--- config.mk ---
export PLATFORM = asap7
export DESIGN_NAME = logicnets_input_packer
export DESIGN_NICKNAME = d
export VERILOG_FILES = /design/src/rtl/logicnets_input_packer.sv
export SDC_FILE = /design/constraint.sdc
export NUM_CORES = 1
export LEC_CHECK = 0
export ABC_AREA = 1
export BUFFER_PORTS_ARGS = -buffer_cell BUFx4_ASAP7_75t_R
export CAP_MARGIN = 0
export CORE_ASPECT_RATIO = 0.7
export CORE_MARGIN = 1.2
export CORE_UTILIZATION = 59
export CORNER = BC
export CTS_BUF_LIST = BUFx16f_ASAP7_75t_R
export DETAILED_ROUTE_END_ITERATION = 8
export GPL_TIMING_DRIVEN = 0
export PLACE_DENSITY = 0.85
export SYNTH_ARGS = -nofsm -noshare
export SYNTH_HDL_FRONTEND = slang
export SYNTH_SLANG_ARGS = --single-unit
--- constraint.sdc ---
# times in ps, capacitances in fF
create_clock -name clk -period 415 [get_ports clk]
set_input_delay 20.75 -clock clk [delete_from_list [all_inputs] [get_ports clk]]
set_output_delay 20.75 -clock clk [all_outputs]
set_load 0.5 [all_outputs]
--- src/rtl/logicnets_input_packer.sv ---
`default_nettype none
// ============================================================================
// Module   : logicnets_input_packer
// Purpose  : Quantises a stream of signed samples into 2-bit codes against
//            three thresholds and packs NUM_FEAT codes per output vector for
//            LogicNets layer 0. A sample flagged s_first while a vector is
//            partially filled restarts the vector.
// Options  : LNP_DROP_CNT_EN adds a saturating 16-bit drop_cnt output that
//            counts restarted (discarded) partial vectors.
// Revision : 1.0 - initial release
// ============================================================================
module logicnets_input_packer #(
  parameter int SAMPLE_W = 16,
  parameter int NUM_FEAT = 8
) (
  input  logic                  clk,
  input  logic                  rst,
  input  logic [SAMPLE_W-1:0]   s_data,
  input  logic                  s_valid,
  input  logic                  s_first,
  output logic                  s_ready,
  input  logic [SAMPLE_W-1:0]   thr0,
  input  logic [SAMPLE_W-1:0]   thr1,
  input  logic [SAMPLE_W-1:0]   thr2,
  output logic [2*NUM_FEAT-1:0] m_data,
  output logic                  m_valid,
  input  logic                  m_ready
`ifdef LNP_DROP_CNT_EN
  ,
  output logic [15:0]           drop_cnt
`endif
);

  localparam int IDX_W = (NUM_FEAT > 2) ? $clog2(NUM_FEAT) : 1;
  localparam logic [IDX_W-1:0] LAST_IDX = IDX_W'(NUM_FEAT - 1);
  localparam logic [IDX_W-1:0] ONE_IDX  = IDX_W'(1);

  typedef enum logic [0:0] {
    COLLECT = 1'b0,
    HOLD    = 1'b1
  } state_t;

  state_t           r_state;
  logic [IDX_W-1:0] r_idx;
  logic             r_ready_en;

  logic             w_ge0;
  logic             w_ge1;
  logic             w_ge2;
  logic [1:0]       w_code;
  logic             w_xfer;
  logic             w_resync;
  logic [IDX_W-1:0] w_wr_idx;

  // Thermometer quantiser: number of thresholds the sample reaches.
  assign w_ge0  = $signed(s_data) >= $signed(thr0);
  assign w_ge1  = $signed(s_data) >= $signed(thr1);
  assign w_ge2  = $signed(s_data) >= $signed(thr2);
  assign w_code = {1'b0, w_ge0} + {1'b0, w_ge1} + {1'b0, w_ge2};

  // s_ready is held low until the first edge after reset; in HOLD a sample
  // may only enter together with the outgoing vector being accepted.
  assign s_ready  = r_ready_en & ((r_state == COLLECT) | m_ready);
  assign w_xfer   = s_valid & s_ready;
  assign w_resync = w_xfer & (r_state == COLLECT) & s_first & (r_idx != '0);

  // Slot written by the current transfer: slot 0 when starting a new vector.
  always_comb begin
    w_wr_idx = r_idx;
    if ((r_state == HOLD) || w_resync) begin
      w_wr_idx = '0;
    end
  end

  // Collect/hold state machine with the packed vector as its output register.
  always_ff @(posedge clk or posedge rst) begin
    if (rst) begin
      r_state    <= COLLECT;
      r_idx      <= '0;
      r_ready_en <= 1'b0;
      m_valid    <= 1'b0;
      m_data     <= '0;
    end else begin
      r_ready_en <= 1'b1;
      if (w_xfer) begin
        for (int i = 0; i < NUM_FEAT; i++) begin
          if (w_wr_idx == IDX_W'(i)) begin
            m_data[2*i +: 2] <= w_code;
          end
        end
      end
      case (r_state)
        COLLECT: begin
          if (w_xfer) begin
            if (w_resync) begin
              r_idx <= ONE_IDX;
            end else if (r_idx == LAST_IDX) begin
              r_idx   <= '0;
              r_state <= HOLD;
              m_valid <= 1'b1;
            end else begin
              r_idx <= r_idx + ONE_IDX;
            end
          end
        end
        HOLD: begin
          if (m_ready) begin
            m_valid <= 1'b0;
            r_state <= COLLECT;
            r_idx   <= w_xfer ? ONE_IDX : '0;
          end
        end
        default: begin
          r_state <= COLLECT;
          r_idx   <= '0;
          m_valid <= 1'b0;
        end
      endcase
    end
  end

`ifdef LNP_DROP_CNT_EN
  // Saturating count of partial vectors discarded by an s_first restart.
  always_ff @(posedge clk or posedge rst) begin
    if (rst) begin
      drop_cnt <= '0;
    end else if (w_resync && (drop_cnt != 16'hFFFF)) begin
      drop_cnt <= drop_cnt + 16'd1;
    end
  end
`endif

endmodule
`default_nettype wire

==> metrics.txt, run 1 <==
# TYPE chip_impl_metric gauge
chip_impl_info{name="synth_area_leader_cell",value="DFFASRHQNx1_ASAP7_75t_R"} 1
chip_impl_metric{name="hold-worst-slack",unit="ps"} 4.01
chip_impl_metric{name="grt_first_pass_wirelength",unit="um"} 1340
chip_impl_metric{name="report.final.hold_viol_count",unit=""} 0
chip_impl_metric{name="max_slew_vio_count",unit=""} 0
chip_impl_metric{name="power_switching_share",unit="%"} 36.7
chip_impl_metric{name="routed_wl",unit="um"} 807
chip_impl_info{name="clock_tree.root_cell",value="BUFx16f_ASAP7_75t_R"} 1
chip_impl_info{name="timing_worst_setup_path_type",value="in -> reg"} 1
chip_impl_metric{name="area_enclosed_by_the_die_boundary",unit="sq um"} 114
chip_impl_metric{name="clk_sink_count",unit=""} 22
chip_impl_metric{name="finalClockSkew",unit="ps"} 1.83
chip_impl_info{name="end_kind",value="register"} 1
chip_impl_metric{name="first_iter_violations",unit=""} 34
chip_impl_metric{name="cts.clk_slew.worst_paths",unit="ps"} 9
chip_impl_metric{name="clock.fmax",unit="MHz"} 4490
chip_impl_metric{name="first_global_vias",unit=""} 3024
chip_impl_metric{name="setup_viol",unit=""} 0
chip_impl_metric{name="number_of_register_bits_inferred_by_synthesis",unit=""} 22
chip_impl_metric{name="post_route_cells_drive_above_1_share",unit="%"} 33.4
chip_impl_metric{name="synthToLayoutAreaGrowth",unit="%"} 29.9
chip_impl_info{name="rsz_0062_raised_after_global_routing",value="false"} 1
chip_impl_metric{name="synth.cell_area",unit="sq um"} 40.2
chip_impl_metric{name="cts_buffers",unit=""} 3
chip_impl_metric{name="worst-endpoint-arrival",unit="ps"} 237
chip_impl_metric{name="clockBufferDepth",unit=""} 2
chip_impl_metric{name="cts_setup_buffers",unit=""} 0
chip_impl_metric{name="port-buffer-count",unit=""} 84
chip_impl_metric{name="max_cap_viol_count",unit=""} 0
chip_impl_metric{name="timing.setup.tns",unit="ps"} 0
chip_impl_metric{name="die_w",unit="um"} 12.3
chip_impl_metric{name="n_antenna_cell",unit=""} 0
chip_impl_metric{name="leakagePower",unit="nW"} 31.4
chip_impl_metric{name="internal-power",unit="W"} 0.000324
chip_impl_metric{name="yosys_warnings",unit=""} 1
chip_impl_metric{name="starting_density_of_the_core",unit="%"} 60.9
chip_impl_metric{name="detail-route-antenna-nets",unit=""} 0
chip_impl_metric{name="grt.overflow.total",unit=""} 0
chip_impl_metric{name="pwr_density_cell",unit="nW/um^2"} 9820
chip_impl_metric{name="fin_nets",unit=""} 520
chip_impl_metric{name="finalPower",unit="W"} 0.000512
chip_impl_metric{name="worst-slew-pin-transition",unit="ps"} 139
chip_impl_metric{name="drt_pass1_iterations",unit=""} 3
chip_impl_metric{name="share_seq_of_total_power",unit="%"} 26.3
chip_impl_metric{name="via_count",unit=""} 3142
chip_impl_metric{name="drcViolationCount",unit=""} 0
chip_impl_metric{name="chipHeight",unit="um"} 9.30
chip_impl_metric{name="largest_fanout_on_the_critical_path",unit=""} 8
chip_impl_metric{name="number_of_fill_cells",unit=""} 359
chip_impl_info{name="synth.top_cells.by_area",value="DFFASRHQNx1_ASAP7_75t_R (21%), NAND2x1_ASAP7_75t_R (11%), NOR2x1_ASAP7_75t_R (11%)"} 1
chip_impl_info{name="holdCritPathClass",value="in -> reg"} 1
chip_impl_metric{name="sequential_cell_area_fraction_in_the_yosys_report",unit="%"} 20.8
chip_impl_metric{name="avgRoutedWirePerCell",unit="um"} 1.62
chip_impl_metric{name="detail_route.vias_per_cell",unit=""} 6.30
chip_impl_metric{name="core_region_area",unit="sq um"} 66.0
chip_impl_metric{name="power_frac_clock",unit="%"} 19.1
chip_impl_metric{name="wirelength_m2",unit="um"} 323
chip_impl_metric{name="route.m3.wl",unit="um"} 325
chip_impl_metric{name="finalCritPeriodShare",unit="%"} 53.7
chip_impl_metric{name="ctsResizeCount",unit=""} 0
chip_impl_metric{name="netlist-cell-type-count",unit=""} 32
chip_impl_metric{name="period_minus_slack",unit="ps"} 223
chip_impl_metric{name="largest_net_degree_at_the_start_of_global_routing",unit=""} 23
chip_impl_metric{name="synth_top_cell_area_share",unit="%"} 20.8
chip_impl_metric{name="timing.critical_path.required",unit="ps"} 429
chip_impl_metric{name="m4_length",unit="um"} 89
chip_impl_metric{name="synth_area_per_cell",unit="sq um"} 0.118
chip_impl_metric{name="row_count",unit=""} 25
chip_impl_metric{name="combPwrFrac",unit="%"} 54.6
chip_impl_metric{name="max-vdd-ir-drop",unit="mV"} 4.16
chip_impl_metric{name="cts_hold_repair.buffers",unit=""} 0
chip_impl_metric{name="post-place-cells",unit=""} 495
chip_impl_metric{name="synthCells",unit=""} 339
chip_impl_metric{name="cell_count_final_fillers_out",unit=""} 499
chip_impl_metric{name="ios",unit=""} 87
chip_impl_metric{name="h-tree-depth",unit=""} 1
chip_impl_metric{name="place_hpwl",unit="um"} 717
chip_impl_metric{name="clk-insertion-delay-late",unit="ps"} 29
chip_impl_info{name="start_kind",value="input port"} 1
chip_impl_metric{name="power_switching",unit="W"} 0.000188
chip_impl_info{name="outcome",value="completed"} 1
chip_impl_info{name="cts_tree",value="done"} 1
chip_impl_metric{name="gr_util_all_layers",unit="%"} 8.76
chip_impl_metric{name="slew_headroom",unit="%"} 56.6
chip_impl_metric{name="globalplace.congestion",unit=""} 0.565
[through the flow]
stage	area [sq um]	setup slack [ps]	util [%]
after floorplan	41.1	179	-
after global placement	51.2	165	77.5
after detailed placement	51.2	161	77.5
after CTS	52.2	190	79.1
after global routing	52.2	182	79.1
final	52.2	192	79.1
[cell usage in the layout (no fill, tap or decap)]
| cell type | n |
|---|---|
| TIEHIx1_ASAP7_75t_R | 23 |
| BUFx6f_ASAP7_75t_R | 3 |
| AO31x2_ASAP7_75t_R | 1 |
| XOR2x2_ASAP7_75t_R | 22 |
| AOI22x1_ASAP7_75t_R | 5 |
| BUFx16f_ASAP7_75t_R | 3 |
| AND4x1_ASAP7_75t_R | 1 |
| FAx1_ASAP7_75t_R | 1 |
| BUFx4_ASAP7_75t_R | 84 |
| AND2x2_ASAP7_75t_R | 5 |
| OA31x2_ASAP7_75t_R | 1 |
| NAND2x2_ASAP7_75t_R | 1 |
| NAND3x1_ASAP7_75t_R | 22 |
| AO21x1_ASAP7_75t_R | 13 |
| NOR3x2_ASAP7_75t_R | 1 |
| AOI211x1_ASAP7_75t_R | 1 |
| OAI21x1_ASAP7_75t_R | 19 |
| XNOR2x2_ASAP7_75t_R | 9 |
| MAJx2_ASAP7_75t_R | 7 |
| DFFASRHQNx1_ASAP7_75t_R | 22 |
| NAND2x1_ASAP7_75t_R | 52 |
| OAI22x1_ASAP7_75t_R | 6 |
| NOR3x1_ASAP7_75t_R | 2 |
| OR2x2_ASAP7_75t_R | 2 |
| BUFx2_ASAP7_75t_R | 3 |
| OA21x2_ASAP7_75t_R | 3 |
| INVx4_ASAP7_75t_R | 1 |
| AND3x2_ASAP7_75t_R | 1 |
| AND3x1_ASAP7_75t_R | 4 |
| OR3x1_ASAP7_75t_R | 1 |
| INVx2_ASAP7_75t_R | 3 |
| NOR2x1_ASAP7_75t_R | 52 |
| AOI21x1_ASAP7_75t_R | 14 |
| INVx1_ASAP7_75t_R | 61 |
[state kept, by name (all words and copies together), names as in the netlist]
signal / flops
m_data: 16
r_idx: 3
m_valid: 1
r_ready_en: 1
r_state: 1
[metal layers]
metal	share of wire, %	up-vias	track usage, %
M7	0	-	0
M6	0	0	0
M5	8.4	0	4.31
M4	11	66	3.21
M3	40	200	14.9
M2	40	1620	20.7
M1	-	1256	-
[power by group through the flow]
stage	clock, W	combinational, W	sequential, W
3_3_place_gp	0	0.000278	0.000135
6_report	0.0000978	0.000280	0.000135
4_1_cts	0.0000978	0.000282	0.000135
2_1_floorplan	0	0.000185	0.000134
3_5_place_dp	0	0.000281	0.000136
5_1_grt	0.000101	0.000295	0.000136
[cells by family after synthesis]
kind of cell / synth area share, %
xor+xnor: 12.4
compound gates: 18.7
buf+inv: 8.78
simple gates: 36.4
flops: 20.8
other cells: 0.109
fa+ha+maj: 2.79
[critical path, stage by stage]
cell and delay, ps:
BUFx4_ASAP7_75t_R 18, INVx1_ASAP7_75t_R 16, NAND2x1_ASAP7_75t_R 16, OA21x2_ASAP7_75t_R 19, NAND3x1_ASAP7_75t_R 10, NOR2x1_ASAP7_75t_R 12, OAI21x1_ASAP7_75t_R 11, AOI21x1_ASAP7_75t_R 13
FAx1_ASAP7_75t_R 38, INVx2_ASAP7_75t_R 28, NOR3x1_ASAP7_75t_R 21, NOR2x1_ASAP7_75t_R 10
[final timing paths]
| kind | slack, ps | depth (start not counted) | endpoint | start |
|---|---|---|---|---|
| min in group asynchronous | 32 | 2 | m_data[11] | rst |
| setup reg to reg | 218 | 7 | m_data[10] | r_state |
| hold reg to reg | 46 | 3 | m_data[5] | m_data[5] |
| hold / removal | 4 | 2 | r_state | m_ready |
| setup / recovery | 192 | 12 | m_data[2] | s_data[12] |
| max in group asynchronous | 363 | 2 | r_idx[2] | rst |
[synth_stat cells]
cell type	count
INVx1_ASAP7_75t_R	61
NAND2x1_ASAP7_75t_R	52
NOR2x1_ASAP7_75t_R	52
DFFASRHQNx1_ASAP7_75t_R	22
NAND3x1_ASAP7_75t_R	22
XOR2x2_ASAP7_75t_R	22
OAI21x1_ASAP7_75t_R	19
AOI21x1_ASAP7_75t_R	14
AO21x1_ASAP7_75t_R	13
XNOR2x2_ASAP7_75t_R	9
MAJx2_ASAP7_75t_R	7
OAI22x1_ASAP7_75t_R	6
AND2x2_ASAP7_75t_R	5
AOI22x1_ASAP7_75t_R	5
AND3x1_ASAP7_75t_R	4
BUFx2_ASAP7_75t_R	3
BUFx6f_ASAP7_75t_R	3
OA21x2_ASAP7_75t_R	3
INVx2_ASAP7_75t_R	2
NOR3x1_ASAP7_75t_R	2
OR2x2_ASAP7_75t_R	2
AND3x2_ASAP7_75t_R	1
AND4x1_ASAP7_75t_R	1
AO31x2_ASAP7_75t_R	1
AOI211x1_ASAP7_75t_R	1
FAx1_ASAP7_75t_R	1
INVx4_ASAP7_75t_R	1
NAND2x2_ASAP7_75t_R	1
NOR3x2_ASAP7_75t_R	1
OA31x2_ASAP7_75t_R	1
OR3x1_ASAP7_75t_R	1
TIEHIx1_ASAP7_75t_R	1
[final cells by class]
cell class	instances	area, sq um	area share [%]
multi-input cells	246	28.3	54.1
clock buffers	3	0.962	1.84
flip-flops and latches	22	8.34	16.0
plain buffers	6	0.656	1.26
well taps	50	1.46	2.79
repair buffers	84	8.57	16.4
inverters	64	2.87	5.50
tie cells	23	1.01	1.93
clock inverters	1	0.0583	0.112
No activity file was read; power rests on OpenSTA's default activity.
==> run 2, diff against run 1 <==
- CORE_UTILIZATION: 59 -> 55
- PLACE_DENSITY: 0.85 -> 0.8
- clock period: 415 -> 230 ps (I/O delays scaled with it)
==> metrics.txt, run 2 (synthesis results as in run 1) <==
# TYPE chip_impl_metric gauge
chip_impl_metric{name="max_cap_viol_count",unit=""} 0
chip_impl_info{name="start_kind",value="input port"} 1
chip_impl_info{name="critPathMostFrequentCell",value="NOR2x1_ASAP7_75t_R"} 1
chip_impl_info{name="critical_path.startpoint",value="s_data[12]"} 1
chip_impl_metric{name="r2r_slack",unit="ps"} 36
chip_impl_metric{name="finalWorstSetupSlack",unit="ps"} 15.4
chip_impl_metric{name="globalplace.congestion",unit=""} 0.576
chip_impl_metric{name="placement.cell_area",unit="sq um"} 51.2
chip_impl_info{name="clock_tree.root_cell",value="BUFx16f_ASAP7_75t_R"} 1
chip_impl_info{name="timing.rr.end",value="m_data[2]"} 1
chip_impl_metric{name="timing.setup.tns",unit="ps"} 0
chip_impl_metric{name="setup_viol",unit=""} 0
chip_impl_info{name="rsz_0062_raised_after_global_routing",value="false"} 1
chip_impl_metric{name="drt_pass1_iterations",unit=""} 3
chip_impl_info{name="outcome",value="completed"} 1
chip_impl_info{name="cts_tree",value="done"} 1
chip_impl_metric{name="routed_wl",unit="um"} 806
chip_impl_metric{name="multi_input_comb_area",unit="sq um"} 28.3
chip_impl_metric{name="critPathMaxStageDelay",unit="ps"} 39
chip_impl_metric{name="starting_density_of_the_core",unit="%"} 58.6
chip_impl_metric{name="largest_fanout_on_the_critical_path",unit=""} 8
chip_impl_metric{name="drcViolationCount",unit=""} 0
chip_impl_metric{name="clock.fmax",unit="MHz"} 4660
chip_impl_metric{name="leakagePower",unit="nW"} 31.5
chip_impl_metric{name="hold-worst-slack",unit="ps"} 5.83
chip_impl_metric{name="port-buffer-count",unit=""} 84
chip_impl_metric{name="detail-route-antenna-nets",unit=""} 0
chip_impl_metric{name="register_area",unit="sq um"} 8.34
chip_impl_metric{name="grt.overflow.total",unit=""} 0
chip_impl_metric{name="avgRoutedWirePerCell",unit="um"} 1.61
chip_impl_metric{name="worst-slew-pin-transition",unit="ps"} 136
chip_impl_metric{name="h-tree-depth",unit=""} 1
chip_impl_info{name="end_kind",value="register"} 1
chip_impl_metric{name="timing.reg2reg.worst_path_depth",unit=""} 8
chip_impl_metric{name="clk-insertion-delay-late",unit="ps"} 30
chip_impl_metric{name="cts_setup_buffers",unit=""} 0
chip_impl_metric{name="gr_util_all_layers",unit="%"} 8.29
chip_impl_metric{name="worst-endpoint-arrival",unit="ps"} 229
chip_impl_metric{name="area_enclosed_by_the_die_boundary",unit="sq um"} 120
chip_impl_metric{name="cts_buffers",unit=""} 3
chip_impl_metric{name="finalClockSkew",unit="ps"} 2.16
chip_impl_metric{name="row_count",unit=""} 25
chip_impl_info{name="final_common_cell",value="BUFx4_ASAP7_75t_R"} 1
chip_impl_metric{name="worst_hold_path.num_cells",unit=""} 3
chip_impl_metric{name="n_antenna_cell",unit=""} 0
chip_impl_metric{name="via_count",unit=""} 3092
chip_impl_metric{name="cell_count_final_fillers_out",unit=""} 500
chip_impl_info{name="critical-path-top-delay-family",value="simple AND/OR/NAND/NOR gates"} 1
chip_impl_metric{name="core_region_area",unit="sq um"} 68.5
chip_impl_metric{name="clk_sink_count",unit=""} 22
chip_impl_metric{name="place_hpwl",unit="um"} 725
chip_impl_metric{name="fin_nets",unit=""} 521
chip_impl_info{name="hold_path_end",value="r_state"} 1
chip_impl_metric{name="chipHeight",unit="um"} 9.55
chip_impl_metric{name="largest_net_degree_at_the_start_of_global_routing",unit=""} 23
chip_impl_info{name="timing_worst_setup_path_type",value="in -> reg"} 1
chip_impl_metric{name="stdcell_area",unit="sq um"} 52.3
chip_impl_metric{name="die_w",unit="um"} 12.6
chip_impl_metric{name="number_of_fill_cells",unit=""} 388
chip_impl_info{name="crit_path_cell_trace",value="BUFx4 > INVx1 > NAND2x1 > OA21x2 > NAND3x1 > NOR2x1 > OAI21x1 > AOI21x1 > FAx1 > INVx2 > NOR3x1 > NOR2x1"} 1
chip_impl_metric{name="max_slew_vio_count",unit=""} 0
chip_impl_metric{name="detail_route.vias_per_cell",unit=""} 6.18
chip_impl_metric{name="finalCritPeriodShare",unit="%"} 93.3
chip_impl_metric{name="period_minus_slack",unit="ps"} 215
chip_impl_info{name="hp-start",value="m_ready"} 1
chip_impl_metric{name="first_global_vias",unit=""} 2968
chip_impl_metric{name="max-vdd-ir-drop",unit="mV"} 8.67
chip_impl_metric{name="ios",unit=""} 87
chip_impl_metric{name="slew_headroom",unit="%"} 57.4
chip_impl_metric{name="report.final.hold_viol_count",unit=""} 0
chip_impl_metric{name="pwr_density_cell",unit="nW/um^2"} 17700
chip_impl_info{name="largest_registers",value="m_data x16, r_idx x3"} 1
chip_impl_metric{name="timing.critical_path.required",unit="ps"} 245
chip_impl_info{name="holdCritPathClass",value="in -> reg"} 1
chip_impl_metric{name="clockBufferDepth",unit=""} 2
chip_impl_metric{name="grt_first_pass_wirelength",unit="um"} 1320
chip_impl_info{name="worst_path_max_delay_cell",value="FAx1_ASAP7_75t_R"} 1
chip_impl_metric{name="post-place-cells",unit=""} 495
chip_impl_info{name="layout.cells.most_common_list",value="BUFx4_ASAP7_75t_R (84), INVx1_ASAP7_75t_R (61), NOR2x1_ASAP7_75t_R (52), NAND2x1_ASAP7_75t_R (52), TIEHIx1_ASAP7_75t_R (23)"} 1
chip_impl_info{name="worstReg2RegStart",value="r_state"} 1
chip_impl_metric{name="flip_flop_count_of_the_largest_register_after_layout",unit=""} 16
chip_impl_metric{name="synthToLayoutAreaGrowth",unit="%"} 30.1
chip_impl_info{name="top_register",value="m_data"} 1
chip_impl_metric{name="cp.buffers_inverters",unit=""} 3
chip_impl_metric{name="dp_slack",unit="ps"} -15.7
chip_impl_metric{name="post_route_cells_drive_above_1_share",unit="%"} 33.6
chip_impl_metric{name="cts.clk_slew.worst_paths",unit="ps"} 10
chip_impl_metric{name="first_iter_violations",unit=""} 52
==> run 2: cell types whose count changed in the layout (fill, tap and decap cells not counted), sizes merged <==
cell and change:
BUF +1
==> run 2: tightest hold or removal path, stage by stage <==
cell and delay, ps:
BUFx2_ASAP7_75t_R 10, BUFx4_ASAP7_75t_R 18, OAI21x1_ASAP7_75t_R 7
==> run 2: per-layer routing <==
metal  share of wire (%)  vias to the layer above  routed length (um)  GRT usage, %
M7                     0                        -                   0             0
M2                    41                     1589                 330          20.5
M5                   7.7                        0                  62          3.57
M3                    40                      196                 323          13.7
M1                     -                     1258                   -             -
M4                    11                       49                  89          2.92
M6                     0                        0                   0             0
==> run 2: final cells by class <==
cell class,instances,area share [%]
well taps,50,2.79
plain buffers,6,1.26
tie cells,23,1.92
multi-input cells,246,54.1
inverters,64,5.50
clock buffers,3,1.84
repair buffers,85,16.5
clock inverters,1,0.139
flip-flops and latches,22,16.0
==> run 2: stage by stage <==
step	util, %	total power (W)
after floorplan	-	0.000575
after global placement	74.7	0.000747
after detailed placement	74.7	0.000752
after CTS	76.3	0.000932
after global routing	76.3	0.000962
final	76.3	0.000928
==> run 2: how the worst max path moves through the flow <==
stage,to,slack (ps),depth (start not counted)
global route,m_data[2],5,12
global placement,m_data[2],-11,12
CTS,m_data[2],14,12
floorplan,m_data[2],3,11
finish,m_data[2],15,12
detailed placement,m_data[2],-16,12
==> run 2: power breakdown <==
group          internal (W)  switching [W]  total (W)
logic              0.000251       0.000254   0.000505
registers          0.000214      0.0000282   0.000242
clock network      0.000121      0.0000591   0.000180
==> run 2: what timing repair did <==
action / CTS / global route
resized for setup: 0 / 0
endpoints found under the hold margin: 1 / 0
hold buffers: 1 / 0
